===== src/rtl/dff_ram_arb_pkg.sv =====
// Shared definitions for the flop-RAM arbiter: default sizes, RAM command
// encodings and a small index helper used by the round-robin pointer.
package dff_ram_arb_pkg;

  localparam int DEFAULT_NUM_REQ = 2;
  localparam int DEFAULT_ADDR_W  = 2;
  localparam int DEFAULT_DATA_W  = 72;

  localparam logic RAM_CMD_WRITE = 1'b1;
  localparam logic RAM_CMD_READ  = 1'b0;
  localparam logic RAM_EN_ACTIVE = 1'b0;
  localparam logic RAM_EN_IDLE   = ~RAM_EN_ACTIVE;

  // Next requester index with wrap-around at n.
  function automatic int next_index(input int idx, input int n);
    return (idx + 1 >= n) ? 0 : idx + 1;
  endfunction

endpackage


===== src/rtl/rr_arbiter.sv =====
// Single-grant arbiter. Default build is round-robin with a priority pointer.
// Defining DFF_RAM_ARB_FIXED_PRIO_EN turns it into a purely combinational
// fixed-priority arbiter (lowest index wins) with no pointer and no clock.
module rr_arbiter
  import dff_ram_arb_pkg::*;
#(
  parameter int NUM_REQ = DEFAULT_NUM_REQ
) (
`ifndef DFF_RAM_ARB_FIXED_PRIO_EN
  input  logic                       clk,
  input  logic                       rst_n,
`endif
  input  logic [NUM_REQ-1:0]         req,
  output logic [NUM_REQ-1:0]         grant,
  output logic [$clog2(NUM_REQ)-1:0] grant_idx,
  output logic                       grant_valid
);

  localparam int IDX_W = $clog2(NUM_REQ);

`ifdef DFF_RAM_ARB_FIXED_PRIO_EN

  // Lowest asserted request index wins.
  always_comb begin
    grant       = '0;
    grant_idx   = '0;
    grant_valid = 1'b0;
    for (int i = 0; i < NUM_REQ; i++) begin
      if (!grant_valid && req[i]) begin
        grant_valid = 1'b1;
        grant[i]    = 1'b1;
        grant_idx   = IDX_W'(i);
      end
    end
  end

`else

  logic [IDX_W-1:0] ptr;

  // Scan requesters starting at the pointer (wrapping); first asserted one wins.
  always_comb begin
    grant       = '0;
    grant_idx   = '0;
    grant_valid = 1'b0;
    for (int k = 0; k < NUM_REQ; k++) begin
      for (int i = 0; i < NUM_REQ; i++) begin
        if (!grant_valid && req[i] &&
            (i == ((int'(ptr) + k >= NUM_REQ) ? int'(ptr) + k - NUM_REQ : int'(ptr) + k))) begin
          grant_valid = 1'b1;
          grant[i]    = 1'b1;
          grant_idx   = IDX_W'(i);
        end
      end
    end
  end

  // Pointer moves just past the granted requester; holds when idle.
  always_ff @(posedge clk or negedge rst_n) begin
    if (!rst_n) begin
      ptr <= '0;
    end else if (grant_valid) begin
      ptr <= IDX_W'(next_index(int'(grant_idx), NUM_REQ));
    end
  end

`endif

endmodule


===== src/rtl/dff_ram_arbiter.sv =====
// Top level: shares one single-port flop RAM among NUM_REQ requesters.
// Arbitration lives in rr_arbiter; this file muxes the granted command onto
// the RAM port and steers the one-cycle-late read data back to its issuer.
// Optional macro DFF_RAM_ARB_FIXED_PRIO_EN selects fixed-priority arbitration.
module dff_ram_arbiter
  import dff_ram_arb_pkg::*;
#(
  parameter int NUM_REQ = DEFAULT_NUM_REQ,
  parameter int ADDR_W  = DEFAULT_ADDR_W,
  parameter int DATA_W  = DEFAULT_DATA_W
) (
  input  logic                      clk,
  input  logic                      rst_n,
  input  logic [NUM_REQ-1:0]        req_valid,
  output logic [NUM_REQ-1:0]        req_ready,
  input  logic [NUM_REQ-1:0]        req_wr,
  input  logic [NUM_REQ*ADDR_W-1:0] req_addr,
  input  logic [NUM_REQ*DATA_W-1:0] req_wdata,
  output logic [NUM_REQ-1:0]        rsp_valid,
  output logic [DATA_W-1:0]         rsp_rdata,
  output logic [ADDR_W-1:0]         ram_address,
  output logic                      ram_en_n,
  output logic                      ram_wr,
  output logic [DATA_W-1:0]         ram_wdata,
  input  logic [DATA_W-1:0]         ram_rdata
);

  localparam int IDX_W = $clog2(NUM_REQ);

  logic [NUM_REQ-1:0] req_masked;
  logic [NUM_REQ-1:0] grant;
  logic [IDX_W-1:0]   grant_idx;
  logic               grant_valid;
  logic               tag_pending;
  logic [IDX_W-1:0]   tag_id;

  // Nothing is granted while reset is held, so ready and the RAM port stay idle.
  assign req_masked = {NUM_REQ{rst_n}} & req_valid;
  assign req_ready  = grant;

  rr_arbiter #(
    .NUM_REQ (NUM_REQ)
  ) u_arb (
`ifndef DFF_RAM_ARB_FIXED_PRIO_EN
    .clk         (clk),
    .rst_n       (rst_n),
`endif
    .req         (req_masked),
    .grant       (grant),
    .grant_idx   (grant_idx),
    .grant_valid (grant_valid)
  );

  // Drive the RAM port from the granted requester's command; idle values otherwise.
  always_comb begin
    ram_en_n    = RAM_EN_IDLE;
    ram_wr      = RAM_CMD_READ;
    ram_address = '0;
    ram_wdata   = '0;
    for (int i = 0; i < NUM_REQ; i++) begin
      if (grant[i]) begin
        ram_en_n    = RAM_EN_ACTIVE;
        ram_wr      = req_wr[i];
        ram_address = req_addr[i*ADDR_W +: ADDR_W];
        ram_wdata   = req_wdata[i*DATA_W +: DATA_W];
      end
    end
  end

  // Grant tag remembers which requester is owed read data next cycle.
  always_ff @(posedge clk or negedge rst_n) begin
    if (!rst_n) begin
      tag_pending <= 1'b0;
      tag_id      <= '0;
    end else begin
      tag_pending <= grant_valid && (ram_wr == RAM_CMD_READ);
      tag_id      <= grant_idx;
    end
  end

  // Present RAM read data to the tagged requester; bus is zero otherwise.
  always_comb begin
    rsp_valid = '0;
    rsp_rdata = '0;
    if (tag_pending) begin
      rsp_rdata = ram_rdata;
      for (int i = 0; i < NUM_REQ; i++) begin
        if (IDX_W'(i) == tag_id) begin
          rsp_valid[i] = 1'b1;
        end
      end
    end
  end

endmodule


===== config.mk =====
export PLATFORM = ihp-sg13g2
export DESIGN_NAME = dff_ram_arbiter
export DESIGN_NICKNAME = d
export VERILOG_FILES = /design/src/rtl/dff_ram_arb_pkg.sv /design/src/rtl/rr_arbiter.sv /design/src/rtl/dff_ram_arbiter.sv
export SDC_FILE = /design/constraint.sdc
export NUM_CORES = 1
export LEC_CHECK = 0
export BUFFER_PORTS_ARGS = -buffer_cell sg13g2_buf_1
export CAP_MARGIN = 20
export CORE_ASPECT_RATIO = 0.9
export CORE_MARGIN = 30
export CORE_UTILIZATION = 34
export DETAILED_ROUTE_END_ITERATION = 10
export GPL_TIMING_DRIVEN = 0
export PLACE_DENSITY = 0.95
export RECOVER_POWER = 50
export SLEW_MARGIN = 20
export SYNTH_ARGS = -nofsm -noshare
export SYNTH_HDL_FRONTEND = slang
export SYNTH_SLANG_ARGS = --single-unit

===== constraint.sdc =====
create_clock -name clk -period 1.4 [get_ports clk]
set_input_delay 0.28 -clock clk [delete_from_list [all_inputs] [get_ports clk]]
set_output_delay 0.28 -clock clk [all_outputs]
set_load 0.005 [all_outputs]

===== ihp-sg13g2_excerpts/config.mk =====
# From ihp-sg13g2/config.mk (excerpt)
# The design's config.mk overrides what is set with ?=.
export DONT_USE_CELLS += \
sg13g2_lgcp_1 \
sg13g2_sighold \
sg13g2_slgcp_1 \
sg13g2_dfrbp_2
export MIN_ROUTING_LAYER    ?= Metal2
export MAX_ROUTING_LAYER    ?= Metal5

===== ihp-sg13g2_excerpts/tech.lef =====
# From ihp-sg13g2/lef/sg13g2_tech.lef (excerpt)
LAYER Metal2
  TYPE ROUTING ;
  DIRECTION VERTICAL ;
  PITCH 0.48 ;
  WIDTH 0.20 ;
END Metal2
LAYER Metal3
  TYPE ROUTING ;
  DIRECTION HORIZONTAL ;
  PITCH 0.42 ;
  WIDTH 0.20 ;
END Metal3
LAYER Metal4
  TYPE ROUTING ;
  DIRECTION VERTICAL ;
  PITCH 0.48 ;
  WIDTH 0.20 ;
END Metal4
LAYER Metal5
  TYPE ROUTING ;
  DIRECTION HORIZONTAL ;
  PITCH 0.42 ;
  WIDTH 0.20 ;
END Metal5
# From ihp-sg13g2/lef/sg13g2_stdcell.lef (excerpt)
SITE CoreSite
  CLASS CORE ;
  SIZE 0.48 BY 3.78 ;
END CoreSite

===== ihp-sg13g2_excerpts/setRC.tcl =====
# From ihp-sg13g2/setRC.tcl (excerpt)
# Resistance in kohm and capacitance in pF, per um of wire. Final timing uses extracted values instead.
set_layer_rc -layer Metal2 -resistance 2.53519E-03 -capacitance 1.69121E-04
set_layer_rc -layer Metal3 -resistance 1.54329E-03 -capacitance 1.82832E-04
set_layer_rc -layer Metal4 -resistance 6.31424E-04 -capacitance 1.66454E-04
set_layer_rc -layer Metal5 -resistance 6.84051E-04 -capacitance 8.57431E-05
set_wire_rc -signal -resistance 2.07259E-03 -capacitance 1.73072E-04
set_wire_rc -clock -resistance 2.48603E-03 -capacitance 1.44812E-04

===== ihp-sg13g2_excerpts/cells.lib =====
/* Excerpt of the cell library that the flow read, with its values unchanged. It holds, for a
   selection of cell families, the type with the most instances after synthesis (run 1). Some cells
   of the worst setup path after layout (run 1) are included. Delay tables are given for some arcs
   of that path. Of an arc's conditions, only those that set its delay on the path are kept.
   Everything else is left out. */
/* ihp-sg13g2/lib/sg13g2_stdcell_typ_1p20V_25C.lib */
library (sg13g2_stdcell_typ_1p20V_25C) {
  delay_model : table_lookup;
  capacitive_load_unit (1,pf);
  leakage_power_unit : "1pW";
  time_unit : "1ns";
  voltage_unit : "1V";
  input_threshold_pct_fall : 50;
  input_threshold_pct_rise : 50;
  nom_temperature : 25;
  nom_voltage : 1.2;
  output_threshold_pct_fall : 50;
  output_threshold_pct_rise : 50;
  slew_lower_threshold_pct_fall : 20;
  slew_lower_threshold_pct_rise : 20;
  slew_upper_threshold_pct_fall : 80;
  slew_upper_threshold_pct_rise : 80;
  operating_conditions (sg13g2_stdcell_typ_1p20V_25C) {
    process : 1;
    temperature : 25;
    voltage : 1.2;
  }
  lu_table_template (TIMING_DELAY_7x7ds1) {
    variable_1 : input_net_transition;
    variable_2 : total_output_net_capacitance;
  }
  cell (sg13g2_and2_1) {
    area : 9.072;
    cell_leakage_power : 137.61;
    pin (X) {
      direction : "output";
      function : "(A*B)";
      max_capacitance : 0.3;
    }
    pin (A) {
      direction : "input";
      capacitance : 0.00254256;
      rise_capacitance : 0.00254437;
      fall_capacitance : 0.00254074;
    }
    pin (B) {
      direction : "input";
      capacitance : 0.00253612;
      rise_capacitance : 0.0025895;
      fall_capacitance : 0.00248274;
    }
  }
  cell (sg13g2_buf_1) {
    area : 7.2576;
    cell_leakage_power : 110.317;
    pin (X) {
      direction : "output";
      function : "A";
      max_capacitance : 0.3;
    }
    pin (A) {
      direction : "input";
      capacitance : 0.00226339;
      rise_capacitance : 0.00229273;
      fall_capacitance : 0.00223405;
    }
  }
  cell (sg13g2_buf_4) {
    area : 14.5152;
    pin (X) {
      direction : "output";
      function : "A";
      max_capacitance : 1.2;
      timing () {
        related_pin : "A";
        timing_sense : positive_unate;
        timing_type : combinational;
        cell_rise (TIMING_DELAY_7x7ds1) {
          index_1 ("0.0186, 0.0966, 0.174, 0.3294, 0.6408, 1.263, 2.5074");
          index_2 ("0.001, 0.0936, 0.156, 0.2592, 0.432, 0.72, 1.2");
          values ( \
            "0.0708627, 0.146472, 0.190494, 0.262318, 0.382614, 0.582578, 0.915767", \
            "0.112562, 0.189354, 0.233147, 0.305124, 0.425221, 0.625319, 0.958699", \
            "0.142069, 0.221334, 0.264958, 0.336668, 0.456993, 0.657009, 0.989728", \
            "0.186016, 0.270647, 0.313167, 0.384914, 0.504516, 0.704125, 1.03711", \
            "0.250398, 0.343617, 0.387176, 0.458528, 0.576566, 0.774763, 1.10751", \
            "0.343592, 0.452729, 0.497676, 0.567669, 0.685707, 0.882699, 1.21466", \
            "0.476174, 0.609273, 0.659483, 0.731131, 0.84833, 1.04444, 1.3752" \
          );
        }
      }
    }
    pin (A) {
      direction : "input";
      capacitance : 0.00370215;
      rise_capacitance : 0.0038592;
      fall_capacitance : 0.00354511;
    }
  }
  cell (sg13g2_nand4_1) {
    area : 10.8864;
    cell_leakage_power : 91.5718;
    pin (Y) {
      direction : "output";
      function : "!(A*B*C*D)";
      max_capacitance : 0.3;
    }
    pin (A) {
      direction : "input";
      capacitance : 0.00287103;
      rise_capacitance : 0.00290247;
      fall_capacitance : 0.00283958;
    }
    pin (B) {
      direction : "input";
      capacitance : 0.00301034;
      rise_capacitance : 0.00310698;
      fall_capacitance : 0.00291369;
    }
    pin (C) {
      direction : "input";
      capacitance : 0.00302907;
      rise_capacitance : 0.00313842;
      fall_capacitance : 0.00291972;
    }
    pin (D) {
      direction : "input";
      capacitance : 0.00299934;
      rise_capacitance : 0.00312127;
      fall_capacitance : 0.00287742;
    }
  }
  cell (sg13g2_o21ai_1) {
    area : 9.072;
    cell_leakage_power : 126.64;
    pin (Y) {
      direction : "output";
      function : "!((A1+A2)*B1)";
      max_capacitance : 0.3;
      timing () {
        related_pin : "B1";
        timing_sense : negative_unate;
        timing_type : combinational;
        when : "(!A1 * A2)";
        cell_rise (TIMING_DELAY_7x7ds1) {
          index_1 ("0.0186, 0.0966, 0.174, 0.3294, 0.6408, 1.263, 2.5074");
          index_2 ("0.001, 0.0234, 0.039, 0.0648, 0.108, 0.18, 0.3");
          values ( \
            "0.0262113, 0.103863, 0.156151, 0.242507, 0.386914, 0.627693, 1.0289", \
            "0.049992, 0.147256, 0.200681, 0.287231, 0.43188, 0.672791, 1.0747", \
            "0.0625123, 0.18345, 0.241251, 0.329751, 0.474512, 0.715363, 1.11694", \
            "0.0802571, 0.241576, 0.311932, 0.411152, 0.56194, 0.803997, 1.20556", \
            "0.103777, 0.328262, 0.421662, 0.547293, 0.722422, 0.979961, 1.38616", \
            "0.13537, 0.446501, 0.576663, 0.744918, 0.972709, 1.28196, 1.72688", \
            "0.176977, 0.604649, 0.788552, 1.02673, 1.33513, 1.7471, 2.29607" \
          );
        }
      }
    }
    pin (A1) {
      direction : "input";
      capacitance : 0.00337155;
      rise_capacitance : 0.00346418;
      fall_capacitance : 0.00327892;
    }
    pin (A2) {
      direction : "input";
      capacitance : 0.0033406;
      rise_capacitance : 0.00352754;
      fall_capacitance : 0.00315366;
    }
    pin (B1) {
      direction : "input";
      capacitance : 0.00320963;
      rise_capacitance : 0.00329962;
      fall_capacitance : 0.00311964;
    }
  }
}

The excerpt's cells in the synthesized netlist (run 1)

Cells by type:

| library cell     | number | total area (um2) |
|---|---|---|
| o21ai_1          | 79     | 716.7 |
| nand4_1          | 76     | 827.4 |
| and2_1           | 73     | 662.3 |
| buf_1            | 39     | 283.0 |
| buf_4            | 2      | 29.0 |
| other types (10) | 98     | 939.9 |
| total            | 367    | 3,458.2 |

Worst setup path after layout (run 1), arc by arc

With extracted wires. A load is pins plus wire; the timer also models wire resistance, so a delay can differ from the table's value at that load.

Path kind: in2out
Arrival at the input port: 0.2800 ns

Arcs:

| library cell | arc     | edge in and out | input wire delay (ns) | input slew (ns) | fanout | output load (pF) | arc delay (ns) | arrival at the output (ns) |
|---|---|---|---|---|---|---|---|---|
| buf_4        | A to X  | rise to rise    | 0.0002                | 0.0004          | 5      | 0.0395           | 0.0923         | 0.3724 |
| buf_8        | A to X  | rise to rise    | 0.0004                | 0.0536          | 3      | 0.0248           | 0.0821         | 0.4549 |
| buf_8        | A to X  | rise to rise    | 0.0004                | 0.0268          | 8      | 0.0405           | 0.0751         | 0.5304 |
| buf_1        | A to X  | rise to rise    | 0.0008                | 0.0326          | 3      | 0.0113           | 0.0859         | 0.6171 |
| buf_2        | A to X  | rise to rise    | 0.0001                | 0.0546          | 8      | 0.0334           | 0.1230         | 0.7402 |
| nand4_1      | A to Y  | rise to fall    | 0.0004                | 0.0776          | 1      | 0.0080           | 0.1345         | 0.8751 |
| o21ai_1      | B1 to Y | fall to rise    | 0.0001                | 0.1313          | 1      | 0.0086           | 0.0919         | 0.9672 |
| buf_1        | A to X  | rise to rise    | 0.0001                | 0.1200          | 1      | 0.0139           | 0.1275         | 1.0948 |

Arrival time: 1.0951 ns
Data required time: 1.1200 ns
Path slack: 0.0249 ns

==> flow_metrics.tcl, run 1 <==
set metrics [dict create \
    detail_route.wl_per_cell_um 35.2 \
    seq_area_um2 149 \
    antenna_found_initial 0 \
    required_ns 1.12 \
    synth.avg_cell_area_um2 9.42 \
    run_status "completed" \
    worstSetupEndpoint "ram_wdata[36]" \
    grt_pass1_wl_um 37600 \
    clock.fmax_mhz 727 \
    coreArea_um2 9980 \
    yosys.area.top_type "nand4_1" \
    synth_area_um2 3460 \
    grt_pass1_vias 4165 \
    drv_fanout 0 \
    rows 25 \
    synth_top_area_share_pct 23.9 \
    finalInstanceArea_um2 7170 \
    io_buffers 376 \
    fin_crit_sh_pct 98.2 \
    finClkSkew_ns 0.000730 \
    ys_warn_count 1 \
    wl_metal4_um 2310 \
    period_needed_ns 1.38 \
    synth_nets 593 \
    antenna_cells 0 \
    initial_core_util_pct 34.7 \
    dp.final_hpwl_um 25200 \
    cts_inserted_buffers 3 \
    timing.rr.end "tag_id" \
    drtAntennaViolNets 0 \
    synth.area.top_cells "nand4_1, o21ai_1, and2_1" \
    metal3_length_um 12800 \
    setup_viol_count_final 0 \
    critPathLaunch "rst_n" \
    power_per_cell_area_nw_per_um2 165 \
    reg2regPathDepth 7 \
    cts_max_level 1 \
    synth-seq-cells 3 \
    path_max_fanout 8 \
    rr_startpoint "u_arb.ptr" \
    cp.arrival_ns 1.10 \
    timing.hold.ws_ns 0.312 \
    drt-metal2-wl_um 13100 \
    p_leak_nw 233 \
    worst_pin_slew_ns 0.175 \
    drv_slew 0 \
    cts_tree "built" \
    dieArea_um2 25900 \
    place_area_um2 6510 \
    clkLatencyLatePin_ns 0.15 \
    place_congestion 0.728 \
    drive_gt1_share_pct 13.2 \
    syn_inst 367 \
    drc 0 \
    ys_seq_area_share_pct 4.25 \
    die_w_um 166 \
    maxCapViolations 0 \
    via_per_inst 5.85 \
    cts_hold_buf 0 \
    die_h_um 156 \
    cts-root-buf "buf_4" \
    synthToLayoutAreaGrowth_pct 107 \
    multi_input_area_um2 2820 \
    hp-class "flip-flop to flip-flop" \
    slew_headroom_pct 93.0 \
    fin_nets 1028 \
    peakVddDrop_uv 2480 \
    hold_viol 0 \
    synthDistinctLibCells 15 \
    endpoint_kind "output pin" \
    crit_type "primary input to output pin" \
    dp_worst_setup_slack_ns -0.308 \
    min_from "u_arb.ptr" \
    cts.clk_slew.worst_paths_ns 0.03 \
    grt_max_degree 11 \
    fin_setup_tns_ns 0 \
    firstDrtPassIters 5 \
    ios 378 \
    grtUsageTotal_pct 13.6 \
    cts.path.max_buffers 2 \
    taps 0 \
    clkSinkCount 3 \
    drtIter0Drc 537 \
    vias 4683 \
    fill_cells 500 \
    overflow 0 \
    dr.max_layer_used "Metal5" \
    worst_slack_ns 0.0249 \
    r2r_slack_ns 0.55 \
    wl_um 28200 \
    start_kind "primary input" \
]
layout make-up:
type / count / area share (%)
clock inverter: 1 / 0.0760
timing repair buffer: 430 / 49.4
multi-input combinational: 310 / 39.4
buffer: 51 / 8.23
clock buffer: 3 / 0.608
inverter: 3 / 0.228
sequential: 3 / 2.08
what timing repair did:
action / in CTS / in global routing
resized for setup: 65 / 70
endpoints found under the setup margin: 71 / 114
setup buffers: 4 / 1
cloned: 0 / 0
pin swaps: 5 / 17
cell families (layout without fill, tap and decap cells):
group | count (synthesis) | after routing | synth area share, %
compound gates | 79 | 79 | 20.7
buf+inv | 54 | 488 | 14.2
flops | 3 | 3 | 4.25
simple gates | 231 | 231 | 60.8
sequential cells by signal, indices dropped and copies added (netlist names):
name,flops
tag_id,1
tag_pending,1
u_arb.ptr,1
Yosys cell counts, drive strengths merged:
cell	count
nand2	77
nor2b	1
dfrbpq	3
o21ai	79
buf	51
and2	73
nor2	1
nand4	76
nand2b	2
and3	1
inv	3
critical path, stage by stage:
cell and delay (ns):
buf_4 0.09, buf_8 0.08, buf_8 0.08, buf_1 0.09, buf_2 0.12, nand4_1 0.13, o21ai_1 0.09, buf_1 0.13
power by group:
part           switching, mW  internal (mW)
Clock                 0.0276         0.0798
Combinational          0.476          0.468
Sequential           0.00452          0.129
Total                  0.508          0.676
layer usage:
layer / track usage (%) / vias to the layer above
Metal1: - / 2165
Metal2: 32.8 / 2154
Metal3: 21.6 / 356
Metal4: 1.40 / 8
Metal5: 0.0669 / -
metrics by stage:
step                power (mW)  util [%]  cells
detailed placement       0.915      65.3    788
global route              1.26      71.8    801
floorplan                0.476         -    367
global placement         0.838      62.0    743
finish                    1.18      71.8    801
CTS                       1.08      68.3    796
worst min-delay path by stage:
| stage | slack [ns] | cells past startpoint | endpoint |
|---|---|---|---|
| finish | 0.31 | 2 | u_arb.ptr |
| floorplan | 0.29 | 2 | u_arb.ptr |
| global route | 0.33 | 1 | u_arb.ptr |
| global placement | 0.30 | 2 | u_arb.ptr |
| detailed placement | 0.31 | 2 | u_arb.ptr |
| CTS | 0.31 | 2 | u_arb.ptr |
cell usage in the layout (no fill, tap or decap):
master / n
buf_1: 382
o21ai_1: 79
nand4_1: 76
nand2_1: 75
and2_1: 73
buf_2: 55
buf_8: 24
buf_4: 23
inv_1: 4
nand2b_1: 2
nand2_2: 2
dfrbpq_1: 2
nor2_2: 1
and3_1: 1
nor2b_1: 1
dfrbpq_2: 1
Note: power is estimated with default switching activity, not from simulation.
==> run 2, diff against run 1 <==
CORE_MARGIN = 25   (was 30)
CTS_BUF_LIST = sg13g2_buf_4 sg13g2_buf_8 sg13g2_buf_16   (was unset)
==> flow_metrics.tcl, run 2 (same netlist as run 1, synthesis figures left out) <==
set metrics [dict create \
    cts-root-buf "buf_4" \
    die_w_um 156 \
    taps 0 \
    clock.fmax_mhz 733 \
    run_status "completed" \
    firstDrtPassIters 5 \
    crit_type "primary input to output pin" \
    finClkSkew_ns 0.00166 \
    overflow 0 \
    period_needed_ns 1.36 \
    p_leak_nw 204 \
    initial_core_util_pct 36.1 \
    fin_util_pct 76.6 \
    dp_worst_setup_slack_ns -0.286 \
    cts_max_level 1 \
    detail_route.wl_per_cell_um 34.1 \
    peakVddDrop_uv 2790 \
    timing.hold.ws_ns 0.316 \
    cts_hold_buf 0 \
    hold_viol 0 \
    setup_viol_count_final 0 \
    vias 4776 \
    place_congestion 0.743 \
    wl_um 27300 \
    slew_headroom_pct 93.0 \
    required_ns 1.12 \
    die_h_um 146 \
    antenna_found_initial 0 \
    cts_tree "built" \
    endpoint_kind "output pin" \
    ios 378 \
    drc 0 \
    grt_pass1_vias 4083 \
    antenna_cells 0 \
    drv_slew 0 \
    final_common_cell "buf_1" \
    drive_gt1_share_pct 11.4 \
    worst_pin_slew_ns 0.175 \
    p_total_mw 1.22 \
    fin_crit_sh_pct 97.4 \
    via_per_inst 5.96 \
    worst_slack_ns 0.0364 \
    cp.arrival_ns 1.08 \
    fin_nets 1028 \
    grt_max_degree 11 \
    grt_pass1_wl_um 35600 \
    final_cell_mix "buf_1, o21ai_1, nand4_1" \
    drtAntennaViolNets 0 \
    grtUsageTotal_pct 14.7 \
    r2r_slack_ns 0.53 \
    drv_fanout 0 \
    fill_cells 450 \
    rows 24 \
    hp-class "flip-flop to flip-flop" \
    rsz0062_at_grt "true" \
    cts_inserted_buffers 3 \
    top_regs "tag_id x1, tag_pending x1, u_arb.ptr x1" \
    io_buffers 376 \
    clkLatencyLatePin_ns 0.16 \
    dieArea_um2 22800 \
    coreArea_um2 9580 \
    drtIter0Drc 633 \
    cts.path.max_buffers 2 \
    multi_input_area_um2 2830 \
    dp.final_hpwl_um 24100 \
    path_max_fanout 8 \
    clkSinkCount 3 \
    start_kind "primary input" \
    cts.clk_slew.worst_paths_ns 0.03 \
    synthToLayoutAreaGrowth_pct 112 \
    seq_area_um2 149 \
    power_per_cell_area_nw_per_um2 167 \
    maxCapViolations 0 \
]
==> run 2: per-stage QoR <==
stage,setup TNS (ns),area (µm²),cells
after floorplan,0,3460,367
after global placement,-0.852,6190,743
after detailed placement,-13.76,6540,791
after CTS,-0.00127,6820,799
after global routing,-0.0655,7340,801
final,0,7340,801
==> run 2: final timing paths <==
check	endpoint	from	cells past startpoint
worst min register to register	u_arb.ptr	u_arb.ptr	2
worst max register to register	tag_id	u_arb.ptr	7
min in group asynchronous	u_arb.ptr	rst_n	1
max in group asynchronous	tag_id	rst_n	1
worst max-delay path	ram_wdata[56]	rst_n	8
worst min-delay path	u_arb.ptr	u_arb.ptr	2
==> run 2: layout make-up <==
type,instances,area share [%]
repair buffers,430,49.3
clock inverters,1,0.0742
inverters,3,0.222
flip-flops and latches,3,2.03
multi-input cells,310,38.5
plain buffers,51,9.25
clock buffers,3,0.593
==> run 2: critical path: stages <==
cell	delay, ns
buf_4	0.09
buf_8	0.08
buf_8	0.08
buf_2	0.09
buf_4	0.12
nand2_1	0.08
o21ai_1	0.13
buf_2	0.12
==> run 2: power by group <==
group	switching (mW)	internal (mW)	total, mW
clock	0.0322	0.0799	0.112
combinational	0.477	0.500	0.977
sequential	0.00498	0.129	0.134
total	0.514	0.709	1.22
==> run 2: what timing repair did <==
action,in CTS,in global routing
setup buffers,4,1
pin swaps,6,16
setup endpoints to repair,71,90
endpoints found under the hold margin,0,0
gates resized for setup,65,75
==> run 2: layer usage <==
| metal | track usage (%) | vias to the layer above | wire length, µm |
|---|---|---|---|
| Metal2 | 37.1 | 2220 | 12600 |
| Metal4 | 0.591 | 12 | 2400 |
| Metal5 | 0 | - | 103 |
| Metal1 | - | 2162 | - |
| Metal3 | 22.5 | 382 | 12200 |
==> run 3, diff against run 2 <==
--- a/config.mk
+++ b/config.mk
@@ -7,6 +7,5 @@
 export LEC_CHECK = 0
-export BUFFER_PORTS_ARGS = -buffer_cell sg13g2_buf_1
+export BUFFER_PORTS_ARGS = -buffer_cell sg13g2_buf_2
 export CAP_MARGIN = 20
 export CORE_ASPECT_RATIO = 0.9
-export CORE_MARGIN = 25
 export CORE_UTILIZATION = 34
==> constraint.sdc (replaced) <==
create_clock -name clk -period 1.4 [get_ports clk]
set_input_delay 0.21 -clock clk [delete_from_list [all_inputs] [get_ports clk]]
set_output_delay 0.21 -clock clk [all_outputs]
set_load 0.005 [all_outputs]
==> flow_metrics.tcl, run 3 (same netlist as run 1, synthesis figures left out) <==
set metrics [dict create \
    top_regs "tag_id x1, tag_pending x1, u_arb.ptr x1" \
    peakVddDrop_uv 6980 \
    placed_cells_incl_taps 791 \
    place_congestion 0.677 \
    grt_max_degree 11 \
    reg2regPathDepth 7 \
    wl_um 24500 \
    drc 0 \
    fin_util_pct 76.1 \
    final_common_cell "buf_2" \
    taps 0 \
    period_needed_ns 1.34 \
    cp_cell_sequence "nand2b_2 > nand2_2 > buf_4 > buf_4 > buf_8 > buf_2 > o21ai_1 > buf_2" \
    rows 24 \
    die_h_um 131 \
    via_per_inst 5.75 \
    worst_pin_slew_ns 0.174 \
    vias 4591 \
    drtAntennaViolNets 0 \
    antenna_found_initial 0 \
    hold_viol 0 \
    clkSinkCount 3 \
    die_w_um 141 \
    cts_hold_buf 0 \
    path_max_fanout 8 \
    cts_tree "built" \
    cts.path.max_buffers 2 \
    maxCapViolations 0 \
    cts-root-buf "buf_4" \
    clock.fmax_mhz 746 \
    overflow 0 \
    coreArea_um2 9580 \
    path_buf_inv 5 \
    multi_input_area_um2 2830 \
    setup_viol_count_final 0 \
    detail_route.wl_per_cell_um 30.7 \
    cts_inserted_buffers 3 \
    ios 378 \
    final_cells 798 \
    r2r_slack_ns 0.48 \
    cts.clk_slew.worst_paths_ns 0.03 \
    drive_gt1_share_pct 46.0 \
    firstDrtPassIters 5 \
    synthToLayoutAreaGrowth_pct 111 \
    required_ns 1.19 \
    p_leak_nw 197 \
    crit_family "buffers and inverters" \
    fin_crit_sh_pct 95.8 \
    fill_cells 524 \
    io_buffers 376 \
    endpoint_kind "output pin" \
    final_cell_mix "buf_2, buf_1, o21ai_1" \
    drtIter0Drc 465 \
    seq_area_um2 149 \
    start_kind "flip-flop" \
    fin_nets 1025 \
    grtUsageTotal_pct 16.6 \
    cp.arrival_ns 1.13 \
    cts_max_level 1 \
    initial_core_util_pct 36.1 \
    slowest_stage "dfrbpq_2" \
    grt_pass1_vias 4162 \
    rr_startpoint "u_arb.ptr" \
    clkLatencyLatePin_ns 0.15 \
    power_per_cell_area_nw_per_um2 160 \
    antenna_cells 0 \
    finClkSkew_ns 0.00273 \
    slew_headroom_pct 93.1 \
    dieArea_um2 18500 \
    crit_type "flip-flop to output pin" \
    timing.rr.end "tag_id" \
    grt_pass1_wl_um 33800 \
    hp-class "primary input to async pin" \
    dp.final_hpwl_um 21900 \
    run_status "completed" \
    finalInstanceArea_um2 7290 \
    critPathLaunch "u_arb.ptr" \
    place_area_um2 7220 \
    drv_fanout 0 \
    rsz0062_at_grt "false" \
    cp_slowest_stage_delay_ns 0.20 \
    drv_slew 0 \
]
## run 3: what timing repair did
item,CTS,global route
pin swaps,1,4
gates resized for setup,14,28
setup buffers,1,1
setup endpoints to repair,34,62
## run 3: how the worst max path moves through the flow
stage,end,slack (ns),cells past startpoint
6_report,ram_wdata[48],0.06,8
5_1_grt,ram_wdata[48],0.001,8
4_1_cts,ram_wdata[68],0.004,8
3_5_place_dp,req_ready[1],-0.12,10
3_3_place_gp,ram_wdata[2],0.15,6
2_1_floorplan,req_ready[1],0.46,7
## run 3: cell type report
cell class                      instances  share of cell area [%]
Clock buffer                            3                   0.598
Timing Repair Buffer                  427                    51.7
Sequential cell                         3                    2.04
Clock inverter                          1                  0.0747
Inverter                                3                   0.224
Buffer                                 51                    6.55
Multi-Input combinational cell        310                    38.8
## run 3: stage by stage
stage | hold slack [ns] | setup TNS, ns | power [mW] | setup WS [ns]
global route | 0.250 | 0 | 1.25 | 0.00117
CTS | 0.248 | 0 | 1.15 | 0.00397
detailed placement | 0.317 | -1.96 | 1.02 | -0.122
finish | 0.248 | 0 | 1.17 | 0.0590
global placement | 0.304 | 0 | 0.944 | 0.147
floorplan | 0.287 | 0 | 0.476 | 0.462
## run 3: worst reg2reg max path: stages, from the launching register on
cell and delay (ns):
dfrbpq_2 0.19, nand2b_2 0.12, nand2_2 0.04, buf_4 0.09, buf_4 0.12, buf_8 0.09
buf_4 0.11, nor2_1 0.05
## run 3: power breakdown
part           internal, mW  switching, mW
Combinational         0.475          0.447
Sequential            0.129        0.00433
Clock                0.0798         0.0309
Total                 0.684          0.482
## run 3: routing by layer
metal / routed length [µm] / GRT usage [%] / vias up
Metal1: - / - / 2157
Metal2: 11400 / 40.8 / 2109
Metal3: 11100 / 25.8 / 323
Metal4: 1930 / 1.42 / 2
Metal5: 11 / 0 / -
